==> config.mk <==
export PLATFORM = asap7
export DESIGN_NAME = spi_master_rw
export DESIGN_NICKNAME = d
export VERILOG_FILES = /design/src/rtl/spi_master_rw.sv
export SDC_FILE = /design/constraint.sdc
export NUM_CORES = 1
export LEC_CHECK = 0
export ABC_AREA = 0
export BUFFER_PORTS_ARGS = -buffer_cell BUFx2_ASAP7_75t_R
export CORE_MARGIN = 1
export CORE_UTILIZATION = 62
export CORNER = BC
export DETAILED_ROUTE_END_ITERATION = 12
export GPL_TIMING_DRIVEN = 0
export MAX_ROUTING_LAYER = M5
export PLACE_DENSITY = 0.9
export RECOVER_POWER = 50
export SETUP_SLACK_MARGIN = 30.0
export SYNTH_ARGS = -nofsm -noshare
export SYNTH_HDL_FRONTEND = slang
export SYNTH_SLANG_ARGS = --single-unit
==> constraint.sdc <==
# times in ps, capacitances in fF
create_clock -name clk -period 670 [get_ports clk]
set_clock_uncertainty 15 [all_clocks]
set_input_delay 100.5 -clock clk [delete_from_list [all_inputs] [get_ports clk]]
set_output_delay 100.5 -clock clk [all_outputs]
set_load 5 [all_outputs]
==> src/rtl/spi_master_rw.sv <==
// spi_master_rw
//   Single-byte SPI register-access master (mode 0, MSB first). Each
//   transaction shifts one 16-bit frame {rw, addr[6:0], data[7:0]} to an
//   external slave. A read returns the slave's data byte on rdata.
//
// Ports
//   clk      in   system clock, rising edge
//   rst      in   synchronous active-high reset
//   freq     in   SCK half-period select, H = freq+1 clk cycles (latched at start)
//   start_w  in   write request, rising edge triggers
//   start_r  in   read request, rising edge triggers (wins over start_w)
//   addr     in   7-bit register address (latched at start)
//   wdata    in   write data byte (latched at start)
//   rdata    out  last read byte, held until the next read completes
//   done     out  one-cycle pulse at the end of every transaction
//   ss       out  slave select, active-low
//   sck      out  serial clock, idle low
//   mosi     out  serial data out
//   miso     in   serial data in
module spi_master_rw (
  input  logic       clk,
  input  logic       rst,
  input  logic [7:0] freq,
  input  logic       start_w,
  input  logic       start_r,
  input  logic [6:0] addr,
  input  logic [7:0] wdata,
  output logic [7:0] rdata,
  output logic       done,
  output logic       ss,
  output logic       sck,
  output logic       mosi,
  input  logic       miso
);

  typedef enum logic [2:0] {
    IDLE,
    SETUP,
    SCK_HIGH,
    SCK_LOW,
    HOLD
  } state_t;

  // Control state
  state_t      state_q, state_d;
  logic [7:0]  cnt_q, cnt_d;
  logic [4:0]  bits_q, bits_d;
  logic [7:0]  rdata_q, rdata_d;
  logic        done_q, done_d;
  logic        ss_q, ss_d;
  logic        sck_q, sck_d;
  logic        mosi_q, mosi_d;
  logic        sw_q, sr_q;

  // Per-transaction data (no reset needed; always loaded before use)
  logic [7:0]  h_q, h_d;
  logic [15:0] frame_q, frame_d;
  logic [7:0]  rx_q, rx_d;
  logic        rw_q, rw_d;

  logic        edge_w, edge_r, phase_end;
  logic [15:0] frame_new;

  // The edge registers follow the inputs in every state, so a held strobe
  // yields a single edge and edges seen while busy are simply dropped.
  assign edge_w    = start_w & ~sw_q;
  assign edge_r    = start_r & ~sr_q;
  assign phase_end = (cnt_q == h_q);
  assign frame_new = edge_r ? {1'b1, addr, 8'h00} : {1'b0, addr, wdata};

  always_comb begin
    state_d = state_q;
    cnt_d   = cnt_q;
    bits_d  = bits_q;
    rdata_d = rdata_q;
    done_d  = 1'b0;
    ss_d    = ss_q;
    sck_d   = sck_q;
    mosi_d  = mosi_q;
    h_d     = h_q;
    frame_d = frame_q;
    rx_d    = rx_q;
    rw_d    = rw_q;

    if (state_q != IDLE) begin
      cnt_d = phase_end ? 8'd0 : cnt_q + 8'd1;
    end

    case (state_q)
      IDLE: begin
        cnt_d = 8'd0;
        if (edge_w || edge_r) begin
          rw_d    = edge_r;
          h_d     = freq;
          ss_d    = 1'b0;
          mosi_d  = frame_new[15];
          // frame_q[15] always holds the next bit to present on mosi
          frame_d = {frame_new[14:0], 1'b0};
          bits_d  = 5'd0;
          state_d = SETUP;
        end
      end
      SETUP, SCK_LOW: begin
        if (phase_end) begin
          sck_d   = 1'b1;
          rx_d    = {rx_q[6:0], miso};
          bits_d  = bits_q + 5'd1;
          state_d = SCK_HIGH;
        end
      end
      SCK_HIGH: begin
        if (phase_end) begin
          sck_d = 1'b0;
          if (bits_q != 5'd16) begin
            mosi_d  = frame_q[15];
            frame_d = {frame_q[14:0], 1'b0};
            state_d = SCK_LOW;
          end else begin
            state_d = HOLD;
          end
        end
      end
      HOLD: begin
        if (phase_end) begin
          ss_d    = 1'b1;
          mosi_d  = 1'b0;
          done_d  = 1'b1;
          // rx_q holds exactly the samples of rising edges 9..16 here
          if (rw_q) rdata_d = rx_q;
          state_d = IDLE;
        end
      end
      default: state_d = IDLE;
    endcase
  end

  always_ff @(posedge clk) begin
    if (rst) begin
      state_q <= IDLE;
      cnt_q   <= 8'd0;
      bits_q  <= 5'd0;
      rdata_q <= 8'h00;
      done_q  <= 1'b0;
      ss_q    <= 1'b1;
      sck_q   <= 1'b0;
      mosi_q  <= 1'b0;
      sw_q    <= 1'b0;
      sr_q    <= 1'b0;
    end else begin
      state_q <= state_d;
      cnt_q   <= cnt_d;
      bits_q  <= bits_d;
      rdata_q <= rdata_d;
      done_q  <= done_d;
      ss_q    <= ss_d;
      sck_q   <= sck_d;
      mosi_q  <= mosi_d;
      sw_q    <= start_w;
      sr_q    <= start_r;
    end
  end

  always_ff @(posedge clk) begin
    h_q     <= h_d;
    frame_q <= frame_d;
    rx_q    <= rx_d;
    rw_q    <= rw_d;
  end

  assign rdata = rdata_q;
  assign done  = done_q;
  assign ss    = ss_q;
  assign sck   = sck_q;
  assign mosi  = mosi_q;

endmodule

==> flow_metrics.env, run 1 <==
export IMPL_cts_tree="built"
export IMPL_ys_async_sr_fraction_pct=0
export IMPL_port_buffers=39
export IMPL_drive_above_1_share_pct=34.38
export IMPL_fmax_mhz=3859
export IMPL_max_clock_path_buffers=2
export IMPL_path_clk_slew_ps=24
export IMPL_grt_util_m2_pct=19.15
export IMPL_whs_ps=20.68
export IMPL_vdd_drop_max_uv=2327
export IMPL_setup_tns_ps=0
export IMPL_core_um2=63.42
export IMPL_clk_latency_ps=46
export IMPL_groute_usage_overall_pct=11.53
export IMPL_critical_path_class="input pin to register"
export IMPL_crit_path_end_kind="register"
export IMPL_drtIter0Drc=84
export IMPL_clkSinkCount=62
export IMPL_arrival_ps=275
export IMPL_m2Wirelength_um=262
export IMPL_vias=2786
export IMPL_finalCritPeriodShare_pct=38.68
export IMPL_wire_per_inst_um=1.700
export IMPL_route_detailed_drc=0
export IMPL_first_global_vias=2725
export IMPL_cellLeakagePower_nw=29.06
export IMPL_area_growth_pct=15.45
export IMPL_avgSynthCellArea_um2=0.1385
export IMPL_wl_m3_um=346
export IMPL_outcome="finished clean"
export IMPL_setup_ws_ps=410.9
export IMPL_start_util_pct=64.87
export IMPL_first_pass_iters=4
export IMPL_synth_main_ff_cell="DFFHQNx1"
export IMPL_cts_root_buffer="BUFx2"
export IMPL_cts_inserted_buffers=9
export IMPL_netlist_area_um2=41.15
export IMPL_dieArea_um2=102.9
export IMPL_ys_ff_latch=62
export IMPL_slew_violations=0
export IMPL_postCtsSetupRepairBufs=0
export IMPL_rsz0062_at_grt="no"
export IMPL_post_cts_resized=0
export IMPL_synth_yosys_seq_area_share_pct=43.94
export IMPL_fin_nets=375
export IMPL_crit_path_max_incr_delay_ps=41
export IMPL_grt_use_m4_pct=2.393
export IMPL_htree_levels=3
export IMPL_hold_viol_final=0
export IMPL_required_ps=686
export IMPL_cap_viol_max_count=0
export IMPL_cts_hold_buf=0
export IMPL_start_kind="input pin"
export IMPL_wl_m4_um=59
export IMPL_ant_nets=0
export IMPL_hold_path_class="register to register"
export IMPL_pin_count=40
export IMPL_utilization_pct=74.90
export IMPL_dieHeight_um=10.15
export IMPL_top_usage_layer="M2"
export IMPL_syn_inst=297
export IMPL_routed_via_density=6.795
export IMPL_setup_viol=0
export IMPL_rows=29
export IMPL_worst_pin_slew_ps=69.01
export IMPL_use_m3_pct=17.74
export IMPL_grt_pass1_wl_mm=1.167
export IMPL_relSlewSlack_pct=78.44
export IMPL_place_gp_congestion=0.5530
export IMPL_period_needed_ps=259.1
export IMPL_synth_warnings=1
export IMPL_crit_chain="BUFx2 -> AO22x1 -> OR3x1 -> OA211x2 -> OA21x2 -> BUFx3 -> OAI22x1"
export IMPL_power_density_nw_per_um2=11280
export IMPL_dp_hpwl_um=511.4
export IMPL_place_ws_ps=376.9
export IMPL_overflow=0
export IMPL_grt_max_degree=12
export IMPL_synth_cell_type_count=34
export IMPL_die_w_um=10.15
export IMPL_slowest_stage="OA211x2"
export IMPL_wl_um=697
export IMPL_critPathMaxFanout=10
export IMPL_nFillCells=354
export IMPL_syn_num_nets=325
export IMPL_antenna_cells=0
==> registers in the layout (all words and copies together), names as in the netlist <==
name / count
rdata: 8
rw_q: 1
h_q: 8
sck: 1
bits_q: 5
sr_q: 1
rx_q: 8
cnt_q: 8
ss: 1
done: 1
frame_q: 15
state_q: 3
sw_q: 1
mosi: 1
==> cells in the mapped netlist (all sizes together) (11+ instances only) <==
master  number  area (um2)
AND2        17       1.545
NOR2        13       1.137
OR3         11      0.9769
DFFHQN      62       18.08
OA21        13       1.327
AO21        15       1.312
AO32        15       1.750
BUF         11       1.181
INV         30       1.312
AND3        16       1.400
NAND2       27       2.362
OA211       11       1.283
AOI21       13       1.516
==> logic make-up (layout without fill, tap and decap cells) <==
group / count (synthesis) / after routing / synth area share (%)
flip-flops: 62 / 62 / 43.94
AND/OR/NAND/NOR: 100 / 100 / 22.54
AO/OA/AOI/OAI: 83 / 83 / 23.07
XOR/XNOR: 11 / 11 / 4.394
buffers and inverters: 41 / 96 / 6.060
==> metrics by stage <==
step / std cells / area, um2 / total power [mW]
6_report: 410 / 47.50 / 0.5358
5_1_grt: 410 / 47.50 / 0.5499
4_1_cts: 410 / 47.94 / 0.5375
3_5_place_dp: 394 / 45.68 / 0.4069
3_3_place_gp: 394 / 45.68 / 0.4028
2_1_floorplan: 297 / 41.14 / 0.3838
==> path summary, 6_finish.rpt <==
check | start | end | slack (ps) | cells after the start
worst max-delay path | start_r | frame_q[15] | 411 | 7
worst min-delay path | frame_q[10] | frame_q[10] | 21 | 1
worst max register to register | cnt_q[0] | cnt_q[1] | 411 | 6
worst min register to register | frame_q[10] | frame_q[10] | 21 | 1
==> metal layers <==
layer | share of wire (%) | vias up
M1 | - | 1134
M2 | 38 | 1473
M3 | 50 | 146
M4 | 8.5 | 33
M5 | 4.0 | 0
M6 | 0 | 0
M7 | 0 | -
==> critical path, delay by kind of cell <==
family	cells	cell delay [ps]
AOI/OAI and AO/OA	4	97
and+or+nand+nor	1	41
buffers and inverters	2	34
==> cell usage in the layout, fill, tap and decap left out, drive strengths merged, types with 3 or more instances in the layout <==
cell type,synthesis,layout
AND2,17,17
AND3,16,16
AND4,5,5
AO21,15,15
AO32,15,15
AOI21,13,13
BUF,11,64
DFFHQN,62,62
INV,30,32
NAND2,27,27
NOR2,13,13
NOR3,3,3
OA21,13,13
OA211,11,11
OAI21,4,4
OAI22,7,7
OR2,4,4
OR3,11,11
XNOR2,9,9
==> cell type report <==
type	instances	area (um2)	area share [%]
well taps	58	1.691	3.560
clock buffers	14	2.114	4.451
multi-input cells	194	20.48	43.12
flip-flops and latches	62	18.08	38.06
clock inverters	2	0.1458	0.3069
repair buffers	39	2.843	5.985
plain buffers	11	0.8311	1.750
inverters	30	1.312	2.762
==> power by group <==
| part | internal [mW] | total, mW | switching, mW |
|---|---|---|---|
| clock | 0.0825 | 0.136 | 0.0536 |
| sequential | 0.203 | 0.230 | 0.0269 |
| combinational | 0.0779 | 0.170 | 0.0919 |
No activity file was read; power rests on OpenSTA's default activity.
==> inputs of run 2 (changes only) <==
--- a/config.mk
+++ b/config.mk
@@ -5,15 +5,15 @@
 export SDC_FILE = /design/constraint.sdc
 export NUM_CORES = 1
 export LEC_CHECK = 0
-export ABC_AREA = 0
+export ABC_AREA = 1
 export BUFFER_PORTS_ARGS = -buffer_cell BUFx2_ASAP7_75t_R
 export CORE_MARGIN = 1
-export CORE_UTILIZATION = 62
+export CORE_UTILIZATION = 53
 export CORNER = BC
 export DETAILED_ROUTE_END_ITERATION = 12
 export GPL_TIMING_DRIVEN = 0
 export MAX_ROUTING_LAYER = M5
-export PLACE_DENSITY = 0.9
+export PLACE_DENSITY = 0.82
 export RECOVER_POWER = 50
 export SETUP_SLACK_MARGIN = 30.0
 export SYNTH_ARGS = -nofsm -noshare
==> constraint.sdc (replaced) <==
# times in ps, capacitances in fF
create_clock -name clk -period 210 [get_ports clk]
set_clock_uncertainty 15 [all_clocks]
set_input_delay 31.5 -clock clk [delete_from_list [all_inputs] [get_ports clk]]
set_output_delay 31.5 -clock clk [all_outputs]
set_load 5 [all_outputs]
==> run 2 against run 1 <==
  * Via count increased by 18%
  * Sequential cell count stayed put
  * Clock power increased by 120%
  * The flow now finishes with violations (setup timing)
  * Count of clock-buffer cells in the layout down 2
  * Die area increased by 27%
  * Highest routed layer unchanged
  * Setup slack got worse by 420 ps
  * Synthesized cell count up 20%
  * Hold slack worse by 18 ps
  * Combinational power grew to 3.1 times the previous value
  * Total power rose to 2.7 times the previous value
  * Utilization decreased by 2.7 points
  * Global-route usage decreased by 0.87 points
==> flow_metrics.env, run 2 <==
export IMPL_outcome="finished, violations left"
export IMPL_violations="setup timing"
export IMPL_ys_async_sr_fraction_pct=0
export IMPL_rsz0062_at_grt="yes"
export IMPL_yosys_top_cells_count="DFFHQNx1 (62), INVx1 (48), NAND2x1 (39)"
export IMPL_crit_path_end_kind="register"
export IMPL_nFillCells=412
export IMPL_antenna_cells=0
export IMPL_intPower_uw=961.8
export IMPL_synth_warnings=1
export IMPL_finalCritPeriodShare_pct=103.1
export IMPL_cts_root_buffer="BUFx2"
export IMPL_synth_cell_type_count=26
export IMPL_drive_above_1_share_pct=48.88
export IMPL_clkPwrFrac_pct=20.1
export IMPL_start_util_pct=54.58
export IMPL_area_growth_pct=32.36
export IMPL_synth_main_ff_cell="DFFHQNx1"
export IMPL_power_density_nw_per_um2=23610
export IMPL_required_ps=234
export IMPL_combPwrFrac_pct=36.0
export IMPL_drtIter0Drc=53
export IMPL_period_needed_ps=216.5
export IMPL_yosysMostFrequentCell="DFFHQNx1"
export IMPL_syn_num_nets=384
export IMPL_htree_levels=3
export IMPL_hold_viol_final=0
export IMPL_worst_pin_slew_ps=63.95
export IMPL_clk_latency_ps=46
export IMPL_grt_pass1_wl_mm=1.429
export IMPL_synthSimpleGateAreaFrac_pct=27.97
export IMPL_fmax_mhz=4618
export IMPL_cts_tree="built"
export IMPL_overflow=0
export IMPL_cap_viol_max_count=0
export IMPL_dieArea_um2=130.5
export IMPL_route_detailed_drc=0
export IMPL_critical_path_class="register to register"
export IMPL_vias=3284
export IMPL_final_common_cell="BUFx2"
export IMPL_syn_inst=356
export IMPL_groute_usage_overall_pct=10.66
export IMPL_path_clk_slew_ps=26
export IMPL_fin_nets=514
export IMPL_setup_tns_ps=-75.47
export IMPL_vdd_drop_max_uv=6642
export IMPL_mostFrequentLayoutCells="BUFx2 (93), DFFHQNx1 (58), INVx1 (45), NOR2x1 (31), BUFx3 (31)"
export IMPL_synth_compound_area_share_pct=19.45
export IMPL_dieHeight_um=11.42
export IMPL_synthAdderAreaFrac_pct=0
export IMPL_clkSinkCount=62
export IMPL_first_global_vias=3222
export IMPL_synth_yosys_seq_area_share_pct=38.40
export IMPL_rows=34
export IMPL_utilization_pct=72.24
export IMPL_setup_ws_ps=-6.522
export IMPL_ys_ff_latch=62
export IMPL_routed_via_density=5.875
export IMPL_die_w_um=11.42
export IMPL_grt_max_degree=12
export IMPL_synth_comb_area_leader="simple AND/OR/NAND/NOR gates"
export IMPL_ant_nets=0
export IMPL_wire_per_inst_um=1.465
export IMPL_core_um2=86.26
export IMPL_first_pass_iters=2
export IMPL_avgSynthCellArea_um2=0.1322
export IMPL_synthXorXnorAreaFrac_pct=7.278
export IMPL_pwr_share_seq_pct=43.9
export IMPL_port_buffers=39
export IMPL_yosysTopAreaCellShare_pct=38.40
export IMPL_synth_top_area_cell="DFFHQNx1"
export IMPL_hold_path_class="input pin to register"
export IMPL_relSlewSlack_pct=80.01
export IMPL_cts_inserted_buffers=9
export IMPL_arrival_ps=240
export IMPL_critPathMaxFanout=7
export IMPL_largest_register_ffs=15
export IMPL_slew_violations=0
export IMPL_cellLeakagePower_nw=43.38
export IMPL_pin_count=40
export IMPL_dp_hpwl_um=542.4
export IMPL_wl_um=819
export IMPL_swShare_pct=34.62
export IMPL_yosys_top_cells_area="DFFHQNx1 (38%), NAND2x1 (7.2%), OAI21x1 (7.2%)"
export IMPL_power_switching_uw=509.3
export IMPL_largest_register="frame_q"
export IMPL_start_kind="register"
export IMPL_max_clock_path_buffers=2
export IMPL_setup_viol=21
export IMPL_place_gp_congestion=0.5462
export IMPL_netlist_area_um2=47.08
-- run 2: kinds of logic (layout without fill, tap and decap cells) --
logic type | after synthesis | count (layout)
xor+xnor | 21 | 21
compound gates | 82 | 82
flops | 62 | 62
buf+inv | 60 | 195
simple gates | 131 | 131
-- run 2: timing repair --
action | in CTS | in global routing
endpoints found under the setup margin | 55 | 52
resized for setup | 20 | 16
pin swaps | 9 | 10
gates cloned | 2 | 0
hold endpoints to repair | 30 | 0
setup buffers | 36 | 3
hold buffers | 39 | 0
-- run 2: layout make-up --
type,count,area [um2],share of cell area [%]
tap,68,1.983,3.182
clock buffer,12,1.079,1.731
sequential,62,18.14,29.11
timing repair buffer,119,9.929,15.93
inverter,49,2.260,3.627
buffer,11,1.487,2.387
multi-input combinational,234,27.09,43.47
clock inverter,4,0.3499,0.5615
-- run 2: metrics by stage --
stage	cells	hold slack [ps]	setup slack (ps)	instance area (um2)	total power, mW
floorplan	356	18.65	-9.888	47.87	1.057
global placement	463	19.89	-22.59	52.69	1.098
global route	559	1.793	-14.29	62.31	1.514
detailed placement	463	20.36	-25.45	52.69	1.105
CTS	556	2.199	-7.998	61.47	1.466
finish	559	2.669	-6.522	62.31	1.471
-- run 2: path summary, 6_finish.rpt --
check / to / slack (ps) / cells after the start / startpoint
worst max register to register: rdata[5] / -7 / 9 / h_q[0]
worst min register to register: frame_q[15] / 21 / 1 / frame_q[15]
worst max-delay path: rdata[5] / -7 / 9 / h_q[0]
worst min-delay path: rdata[7] / 3 / 5 / rst
-- run 2: power by group through the flow --
stage               clock, mW  combinational [mW]  sequential [mW]
floorplan                   0               0.388            0.668
detailed placement          0               0.428            0.676
global route            0.311               0.551            0.652
finish                  0.295               0.530            0.646
CTS                     0.298               0.522            0.646
global placement            0               0.424            0.674
-- run 2: routing by layer --
metal	routed length, um	part of all wire (%)	GRT usage, %
M3	427	52	17.18
M4	45	5.5	2.314
M6	0	0	-
M7	0	0	-
M5	25	3.1	2.550
M2	320	39	17.74
-- run 2: critical path: stages, from the launching register on --
cell      delay (ps)
DFFHQNx1          51
XOR2x1            20
NOR2x1            10
NAND2x1           14
NOR2x2            19
NAND2x2           17
NOR2x2            17
BUFx6f            20
AND2x4            15
NOR2x2             6
